$ cat src/rtl/sm_noc_ni_rx_if.sv
// Router-to-NI ejection handshake.
// One 128-bit packet moves per cycle when inValid && inReady.
interface sm_noc_ni_rx_if;
  logic         inValid;
  logic         inReady;
  logic [127:0] inData;

  modport master (
    output inValid,
    output inData,
    input  inReady
  );

  modport slave (
    input  inValid,
    input  inData,
    output inReady
  );
endinterface

$ cat src/rtl/sm_noc_ni_rx.sv
// Receive-side NI: dst filter, packet FIFO, CPU register view,
// per-source sequence checking and rx/drop statistics.
module sm_noc_ni_rx #(
  parameter logic [3:0] NODE_ID   = 4'd0,
  parameter int         DEPTH_LOG = 2
) (
  input  logic                clk,
  input  logic                rst_n,
  sm_noc_ni_rx_if.slave       rx,
  input  logic [2:0]          rdAddr,
  output logic [31:0]         rdData,
  input  logic                pop,
  input  logic                clrErr,
  output logic                pktAvail,
  output logic                seqErr
);

  localparam int DEPTH = 1 << DEPTH_LOG;
  localparam logic [DEPTH_LOG:0] FULL =
    {1'b1, {DEPTH_LOG{1'b0}}};

  typedef struct packed {
    logic [3:0]  dst;
    logic [3:0]  src;
    logic [7:0]  seq;
    logic [15:0] rsvd;
    logic [95:0] payload;
  } pkt_t;

  pkt_t                 in_pkt;
  logic [127:0]         mem [DEPTH];
  logic [127:0]         head;
  logic [DEPTH_LOG-1:0] wr_ptr;
  logic [DEPTH_LOG-1:0] rd_ptr;
  logic [DEPTH_LOG:0]   count;
  logic [15:0]          rx_cnt;
  logic [7:0]           drop_cnt;
  logic                 seq_err;
  logic [7:0]           exp_seq [16];

  logic xfer;
  logic store;
  logic drop;
  logic do_pop;
  logic bad_seq;

  assign in_pkt   = rx.inData;
  assign rx.inReady = (count != FULL);
  assign xfer     = rx.inValid && rx.inReady;
  assign store    = xfer && (in_pkt.dst == NODE_ID);
  assign drop     = xfer && (in_pkt.dst != NODE_ID);
  assign do_pop   = pop && (count != '0);
  assign bad_seq  = store &&
                    (in_pkt.seq != exp_seq[in_pkt.src]);

  assign pktAvail = (count != '0);
  assign seqErr   = seq_err;
  assign head     = mem[rd_ptr];

  // Packet storage is not reset; stale words stay readable.
  always_ff @(posedge clk) begin
    if (store) mem[wr_ptr] <= rx.inData;
  end

  always_ff @(posedge clk or negedge rst_n) begin
    if (!rst_n) begin
      wr_ptr <= '0;
      rd_ptr <= '0;
      count  <= '0;
    end else begin
      if (store)  wr_ptr <= wr_ptr + 1'b1;
      if (do_pop) rd_ptr <= rd_ptr + 1'b1;
      count <= count
             + {{DEPTH_LOG{1'b0}}, store}
             - {{DEPTH_LOG{1'b0}}, do_pop};
    end
  end

  always_ff @(posedge clk or negedge rst_n) begin
    if (!rst_n) begin
      rx_cnt   <= '0;
      drop_cnt <= '0;
    end else begin
      if (store) rx_cnt <= rx_cnt + 16'd1;
      if (drop && drop_cnt != 8'hFF)
        drop_cnt <= drop_cnt + 8'd1;
    end
  end

  // Expected seq always follows the last stored packet,
  // so one gap raises a single error and then resyncs.
  always_ff @(posedge clk or negedge rst_n) begin
    if (!rst_n) begin
      seq_err <= 1'b0;
      for (int i = 0; i < 16; i++) exp_seq[i] <= '0;
    end else begin
      if (bad_seq)     seq_err <= 1'b1;
      else if (clrErr) seq_err <= 1'b0;
      if (store)
        exp_seq[in_pkt.src] <= in_pkt.seq + 8'd1;
    end
  end

  always_comb begin
    rdData = '0;
    case (rdAddr)
      3'd0: rdData = head[127:96];
      3'd1: rdData = head[95:64];
      3'd2: rdData = head[63:32];
      3'd3: rdData = head[31:0];
      3'd4: rdData = {16'b0, 8'(count), 6'b0,
                      seq_err, pktAvail};
      3'd5: rdData = {8'b0, drop_cnt, rx_cnt};
      default: rdData = '0;
    endcase
  end

endmodule
$ cat src/flat_wrapper.sv
// flat-port wrapper written by rule: the top's interface ports become plain ports
module sm_noc_ni_rx_flat 
#(
  parameter logic [3:0] NODE_ID   = 4'd0,
  parameter int         DEPTH_LOG = 2
)
  (clk, rst_n, rdAddr, rdData, pop, clrErr, pktAvail, seqErr, rx_inValid, rx_inData, rx_inReady);
  sm_noc_ni_rx_if rx_i ();
  input  logic clk;
  input  logic rst_n;
  input  logic [2:0] rdAddr;
  output logic [31:0] rdData;
  input  logic pop;
  input  logic clrErr;
  output logic pktAvail;
  output logic seqErr;
  input wire logic [$bits(rx_i.inValid)-1:0] rx_inValid;
  input wire logic [$bits(rx_i.inData)-1:0] rx_inData;
  output wire logic [$bits(rx_i.inReady)-1:0] rx_inReady;
  assign rx_i.inValid = rx_inValid;
  assign rx_i.inData = rx_inData;
  assign rx_inReady = rx_i.inReady;
  sm_noc_ni_rx #(.NODE_ID(NODE_ID), .DEPTH_LOG(DEPTH_LOG)) u_core (.clk(clk), .rst_n(rst_n), .rx(rx_i), .rdAddr(rdAddr), .rdData(rdData), .pop(pop), .clrErr(clrErr), .pktAvail(pktAvail), .seqErr(seqErr));
endmodule
$ cat config.mk
export PLATFORM = asap7
export DESIGN_NAME = sm_noc_ni_rx_flat
export DESIGN_NICKNAME = d
export VERILOG_FILES = /design/src/rtl/sm_noc_ni_rx_if.sv /design/src/rtl/sm_noc_ni_rx.sv /design/src/flat_wrapper.sv
export SDC_FILE = /design/constraint.sdc
export NUM_CORES = 1
export LEC_CHECK = 0
export BUFFER_PORTS_ARGS = -buffer_cell BUFx2_ASAP7_75t_R
export CAP_MARGIN = 20
export CORE_MARGIN = 1
export CORE_UTILIZATION = 62
export CORNER = TC
export DETAILED_ROUTE_END_ITERATION = 7
export GPL_ROUTABILITY_DRIVEN = 0
export GPL_TIMING_DRIVEN = 1
export PLACE_DENSITY_LB_ADDON = 0.2
export SYNTH_ARGS = -nofsm -noshare
export SYNTH_HDL_FRONTEND = slang
export SYNTH_SLANG_ARGS = --single-unit
$ cat constraint.sdc
# times in ps, capacitances in fF
create_clock -name clk -period 508 [get_ports clk]
set_clock_uncertainty 20 [all_clocks]
set_input_delay 50.8 -clock clk [delete_from_list [all_inputs] [get_ports clk]]
set_output_delay 50.8 -clock clk [all_outputs]
set_load 0.5 [all_outputs]
==> summary.log, run 1 <==
qor: route.routed-via-count 34,000
qor: sta.clock_period_minus_worst_slack 549 ps
qor: sta.final.setup.worst_slack -41.1 ps
qor: cells_and_area.layout.cells.most_common BUFx2
qor: run.max_cap_viol_count 0
qor: die.die_area 863 sq um
qor: pwr.cellLeakagePower 440 nW
qor: hold_path.min-delay-path-class in -> async
qor: route.wire_per_inst 2.40 um
qor: worst_setup_path.critPathCaptureType primary output
qor: yosys.synth.avg_cell_area 0.130 sq um
qor: sta.setup_viol_count_final 28
qor: route.detail_route.drc_violations 0
qor: worst_setup_path.startpoint_type register
qor: die.ios 171
qor: pwr.power.share.clock 0.175
qor: global_routing.grt-ovfl-total 0
qor: worst_setup_path.worstPathArrival 478 ps
qor: clock_tree.cts_tree built
qor: sta.hold-worst-slack 2.15 ps
qor: worst_setup_path.crit_path_max_fanout 71
qor: cells_and_area.layout-drive-gt1-share 0.331
qor: die.start_util 0.624
qor: route.drt.antenna.violating_nets 0
qor: route.drt-initial-drc-count 870
qor: cells_and_area.most_used_cells_in_the_layout_excluding_fill_and_tap_cells BUFx2, AO21x1, NOR2x1
qor: cells_and_area.fillerInstances 3,679
qor: pwr.switching_share 0.311
qor: clock_tree.clock-sinks 672
qor: place.portBuffers 170
qor: clock_tree.clk-insertion-delay-late 96 ps
qor: sta.final-max-slew-violation-count 24
qor: yosys.ys_seq_elements 672
qor: clock_tree.htreeDepth 2
qor: status.outcome finished with violations
qor: sta.tightest_slew 353 ps
qor: worst_setup_path.setup.worst_path.class reg -> out
qor: clock_tree.ctsRootBufferMaster BUFx8
qor: sta.maxSlewHeadroom -0.102
qor: cells_and_area.area.sequential 210 sq um
qor: worst_setup_path.slowest_stage OA211x2
qor: pwr.sw_power 2.15 mW
qor: cells_and_area.insertedDiodeCount 0
qor: cells_and_area.layout-area-overhead-vs-synth 14.3%
qor: cells_and_area.multi_input_comb_area 221 sq um
qor: die.vertical_die_dimension 29.4 um
qor: die.core-area 745 sq um
qor: global_routing.grt_first_pass_wirelength 16,300 um
qor: yosys.yosys_warnings 1
qor: worst_setup_path.path_buf_inv 3
qor: place.dp_slack 89.1 ps
qor: global_routing.grt_pass1_vias 30,500
qor: clock_tree.worst_setup_hold_path_clk_slew 18 ps
qor: status.violations_in_the_final_reports max-slew violations, negative setup slack
qor: clock_tree.buffers_from_clock_root_to_sink_at_most 3
qor: yosys.netlist_instances 3,574
qor: yosys.ys_types 33
qor: sta.tns -342 ps
qor: die.floorplan.rows 101
qor: global_routing.track_usage 0.146
qor: global_routing.grt_start_max_net_pins 192
qor: pwr.sequentialPowerShare 0.450
qor: pwr.cellPowerDensity 13,000 nW/um^2
qor: pwr.pwr-share-comb 0.375
qor: worst_setup_path.worst_path_dominant_cell_family compound AO/OA/AOI/OAI gates
qor: worst_setup_path.crit_path_max_incr_delay 89 ps
qor: yosys.synth.cell_area 465 sq um
qor: route.firstDrtPassIters 4
qor: sta.achievable-frequency 1820 MHz
qor: worst_setup_path.worstPathCellList BUFx6f, BUFx8, OA211x2, OA21x2, OR5x1, BUFx2
qor: place.dpl.hpwl 6970 um
qor: route.post_drt_via_cell_ratio 7.59
qor: yosys.seq_area_frac_synth 0.452
qor: pwr.internal-power 4.76 mW
qor: clock_tree.numCtsBuffers 37
qor: cells_and_area.layout.nets 4,336
qor: sta.min_period_over_period 1.08
qor: die.fp.dieW 29.4 um
qor: worst_setup_path.timing.critical_path.required 437 ps
qor: route.detail_route.wirelength 10,800 um
qor: sta.finalHoldViolCount 0
qor: pwr.ir_drop 0.00846 V
## logic make-up after synthesis
| logic type | after synthesis | share of synthesized area |
|---|---|---|
| flip-flops | 672 | 0.452 |
| XOR/XNOR | 37 | 0.0128 |
| other | 1 | 0.0000941 |
| AO/OA/AOI/OAI | 1152 | 0.248 |
| AND/OR/NAND/NOR | 1126 | 0.214 |
| buffers and inverters | 586 | 0.0728 |
## per-layer routing
metal  routed length [um]  vias to the layer above  share of wire  global-route usage
M6                      7                        0        0.00065                   0
M4                   1340                      202           0.12              0.0310
M3                   5520                     2284           0.51               0.314
M5                    258                        4          0.024              0.0252
M7                      0                        -              0                   0
M2                   3660                    18600           0.34               0.340
M1                      -                    12900              -                   -
## layout make-up
type	instances	share of cell area
clock buffer	60	0.0294
inverter	312	0.0258
sequential	672	0.395
timing repair buffer	702	0.105
tap	253	0.0139
tie	160	0.0132
clock inverter	8	0.00156
multi-input combinational	2315	0.416
## registers in the layout (all words and copies together), names as in the netlist
signal / count
u_core.drop_cnt: 8
u_core.wr_ptr: 2
u_core.count: 3
u_core.seqErr: 1
u_core.exp_seq: 128
u_core.rd_ptr: 2
u_core.rx_cnt: 16
u_core.mem: 512
## through the flow
stage	util	cells	instance area, sq um	total power [mW]
floorplan	-	3733	472	5.24
global placement	0.642	3929	478	5.46
detailed placement	0.642	3929	478	5.51
CTS	0.710	4469	529	6.86
global route	0.713	4482	531	7.10
finish	0.713	4482	531	6.91
## worst min-delay path, stage by stage
cell,delay [ps]
BUFx2,13
BUFx2,15
BUFx2,15
BUFx4,40
## cell usage after synthesis
cell	count	area (sq um)
NAND2x1	446	39.0
BUFx6f	1	0.146
AO21x1	554	48.5
DFFHQNx1	512	149
OA211x2	291	33.9
OR5x1	24	2.80
AND2x2	18	1.57
AOI21x1	7	0.816
AOI211x1	2	0.350
BUFx3	11	0.962
BUFx2	262	19.1
TIEHIx1	1	0.0437
AND3x1	14	1.22
AO221x1	2	0.292
AND5x1	2	0.233
OAI21x1	26	3.03
OA21x2	249	25.4
NOR2x1	550	48.1
OR3x1	37	3.24
AOI22x1	2	0.292
AO32x1	2	0.233
DFFASRHQNx1	160	60.7
OR4x2	2	0.233
INVx1	312	13.6
OAI22x1	4	0.583
AO33x2	12	1.75
XNOR2x2	19	3.05
AND4x1	2	0.204
AO31x2	1	0.233
NOR3x1	2	0.321
OR4x1	14	1.43
OR2x2	15	1.31
XOR2x2	18	2.89
## power by group through the flow
| stage | sequential [mW] | clock [mW] | combinational [mW] |
|---|---|---|---|
| 2_1_floorplan | 3.11 | 0 | 2.13 |
| 5_1_grt | 3.14 | 1.25 | 2.70 |
| 4_1_cts | 3.12 | 1.21 | 2.53 |
| 6_report | 3.11 | 1.21 | 2.59 |
| 3_3_place_gp | 3.15 | 0 | 2.31 |
| 3_5_place_dp | 3.16 | 0 | 2.34 |
## final timing paths
check / from / end / slack [ps] / cells past startpoint
worst min register to register: u_core.mem[3][125] / u_core.mem[3][125] / 35 / 1
max in group asynchronous: rst_n / u_core.exp_seq[93] / 327 / 5
worst max register to register: u_core.count[1] / u_core.mem[2][69] / 1 / 9
worst max-delay path: u_core.rd_ptr[0] / rdData[19] / -41 / 6
min in group clk: rx_inData[78] / u_core.mem[1][78] / 4 / 4
worst min-delay path: rst_n / u_core.exp_seq[56] / 2 / 4
## timing repair
| action | in CTS | in global routing |
|---|---|---|
| cloned | 0 | 1 |
| pin swaps | 0 | 10 |
| endpoints found under the hold margin | 574 | 7 |
| resized for setup | 4 | 11 |
| setup buffers | 0 | 8 |
| endpoints found under the setup margin | 13 | 51 |
| hold buffers | 472 | 3 |
(Power assumes the default switching activity.)
==> run 2, diff against run 1 <==
--- a/config.mk
+++ b/config.mk
@@ -8,8 +8,9 @@
 export BUFFER_PORTS_ARGS = -buffer_cell BUFx2_ASAP7_75t_R
 export CAP_MARGIN = 20
 export CORE_MARGIN = 1
-export CORE_UTILIZATION = 62
+export CORE_UTILIZATION = 63
 export CORNER = TC
+export CTS_BUF_LIST = BUFx4_ASAP7_75t_R
 export DETAILED_ROUTE_END_ITERATION = 7
 export GPL_ROUTABILITY_DRIVEN = 0
 export GPL_TIMING_DRIVEN = 1
==> run 2 against run 1 <==
The run now ends clean; hold slack improved by 6.9 ps; worst setup slack improved by 46 ps; sequential share of layout area decreased by 1.4 points; via count grew 5.5%; routed wire length up 7.9%; clock-buffer cell count increased by 106; combinational power is 9.7% higher; global-route usage grew 0.55 points; critical path type unchanged; largest power group unchanged.
==> summary.log, run 2 (synthesis gave the netlist of run 1 again) <==
qor: status.outcome completed
qor: cells_and_area.layout-drive-gt1-share 0.376
qor: pwr.cellPowerDensity 12,900 nW/um^2
qor: clock_tree.clock-sinks 672
qor: global_routing.track_usage 0.152
qor: route.post_drt_via_cell_ratio 7.51
qor: route.routed-via-count 35,900
qor: place.portBuffers 170
qor: worst_setup_path.worstPathArrival 432 ps
qor: global_routing.grt-ovfl-total 0
qor: sta.hold-worst-slack 9.10 ps
qor: sta.min_period_over_period 0.990
qor: route.drt-initial-drc-count 884
qor: global_routing.grt_pass1_vias 32,700
qor: route.detail_route.drc_violations 0
qor: worst_setup_path.critPathCaptureType primary output
qor: sta.maxSlewHeadroom 0.208
qor: clock_tree.clk-insertion-delay-late 115 ps
qor: die.core-area 732 sq um
qor: worst_setup_path.path_common_cell BUFx3
qor: sta.setup_viol_count_final 0
qor: sta.clock_period_minus_worst_slack 503 ps
qor: route.wire_per_inst 2.43 um
qor: die.fp.dieW 29.2 um
qor: worst_setup_path.path_buf_inv 4
qor: cells_and_area.layout.cells.most_common BUFx2
qor: sta.rsz_0062_raised_after_global_routing true
qor: route.detail_route.wirelength 11,600 um
qor: sta.final-max-slew-violation-count 0
qor: clock_tree.buffers_from_clock_root_to_sink_at_most 3
qor: clock_tree.htreeDepth 3
qor: cells_and_area.reg.largest.list u_core.mem x512, u_core.exp_seq x128, u_core.rx_cnt x16
qor: cells_and_area.instances_no_fill 4,778
qor: cells_and_area.layout.core_utilization 0.753
qor: cells_and_area.most_used_cells_in_the_layout_excluding_fill_and_tap_cells BUFx2, AO21x1, NOR2x1
qor: worst_setup_path.worst_path_dominant_cell_family buffers and inverters
qor: sta.achievable-frequency 1990 MHz
qor: global_routing.grt_first_pass_wirelength 16,900 um
qor: cells_and_area.largest_register_by_flop_count u_core.mem
qor: die.floorplan.rows 100
qor: worst_setup_path.timing.critical_path.required 437 ps
qor: run.max_cap_viol_count 0
qor: clock_tree.cts_tree built
qor: cells_and_area.insertedDiodeCount 0
qor: worst_setup_path.setup.worst_path.class reg -> out
qor: sta.tightest_slew 253 ps
qor: global_routing.grt_start_max_net_pins 149
qor: worst_setup_path.crit_path_max_fanout 25
qor: pwr.ir_drop 0.00803 V
qor: cells_and_area.layout.nets 4,588
qor: clock_tree.worst_setup_hold_path_clk_slew 19 ps
qor: sta.finalHoldViolCount 0
qor: worst_setup_path.crit_path_max_incr_delay 67 ps
qor: die.ios 171
qor: die.die_area 851 sq um
qor: cells_and_area.fillerInstances 3,498
qor: cells_and_area.max_ffs_per_register 512
qor: worst_setup_path.slowest_stage DFFASRHQNx1
qor: clock_tree.numCtsBuffers 112
qor: place.cells_after_dpl 3,923
qor: place.dpl.hpwl 6770 um
qor: sta.tns 0 ps
qor: route.firstDrtPassIters 4
qor: worst_setup_path.worstPathCellList BUFx3, BUFx3, BUFx16f, NAND2x1, OA211x2, OA21x2, OR5x1, BUFx2
qor: die.start_util 0.635
qor: hold_path.min-delay-path-class in -> reg
qor: worst_setup_path.startpoint_type register
qor: route.drt.antenna.violating_nets 0
qor: clock_tree.ctsRootBufferMaster BUFx4
qor: pwr.cellLeakagePower 455 nW
qor: die.vertical_die_dimension 29.2 um
qor: cells_and_area.layout-area-overhead-vs-synth 18.5%
-- run 2: worst paths after layout --
path | start | endpoint | slack, ps | cells after the start
max | u_core.rd_ptr[0] | rdData[11] | 5 | 8
min | rx_inData[127] | u_core.drop_cnt[0] | 9 | 6
max reg2reg | u_core.count[0] | u_core.mem[0][60] | 20 | 8
min reg2reg | u_core.mem[1][124] | u_core.mem[1][124] | 35 | 1
max in group asynchronous | rst_n | u_core.exp_seq[7] | 372 | 7
min in group asynchronous | rst_n | u_core.exp_seq[122] | 13 | 6
-- run 2: where the power goes --
| group | internal, mW | total (mW) | leakage, nW | switching (mW) |
|---|---|---|---|---|
| combinational | 1.65 | 2.84 | 289 | 1.20 |
| sequential | 2.62 | 3.12 | 145 | 0.495 |
| clock | 0.587 | 1.16 | 21.1 | 0.569 |
| total | 4.86 | 7.12 | 455 | 2.26 |
-- run 2: final cells by class --
class | instances | area (sq um) | share of cell area
inverters | 312 | 13.8 | 0.0250
well taps | 251 | 7.32 | 0.0133
tie cells | 160 | 7.00 | 0.0127
repair buffers | 877 | 72.7 | 0.132
flip-flops and latches | 672 | 210 | 0.381
repair inverters | 2 | 0.175 | 0.000318
clock buffers | 166 | 16.9 | 0.0308
multi-input cells | 2315 | 222 | 0.402
clock inverters | 23 | 1.41 | 0.00257
-- run 2: layer usage --
metal	vias to the layer above	wire (um)	track usage
M6	2	3	0
M1	13500	-	-
M5	8	340	0.0315
M4	330	1690	0.0411
M2	19200	3790	0.347
M3	2923	5800	0.320
M7	-	2	0
-- run 2: worst reg2reg max path: stages, from the launching register on --
cell,delay (ps)
DFFASRHQNx1,80
NAND2x1,28
OAI21x1,32
NOR2x1,62
AND3x1,51
BUFx24,43
NOR2x1,116
AO21x1,30
BUFx2,21
-- run 2: timing repair --
action                                  4_1_cts  5_1_grt
hold endpoints to repair                    567        6
hold buffers                                624        4
endpoints found under the setup margin       32       32
gates cloned                                  0       25
pin swaps                                    28       30
setup buffers                                 3       11
-- run 2: through the flow --
step                instance area (sq um)  power, mW  setup WS, ps
floorplan                             472       5.24           116
global placement                      478       5.46          80.5
detailed placement                    478       5.50          81.7
CTS                                   542       6.82         -9.30
global route                          551       7.31         -5.75
finish                                551       7.12          5.15
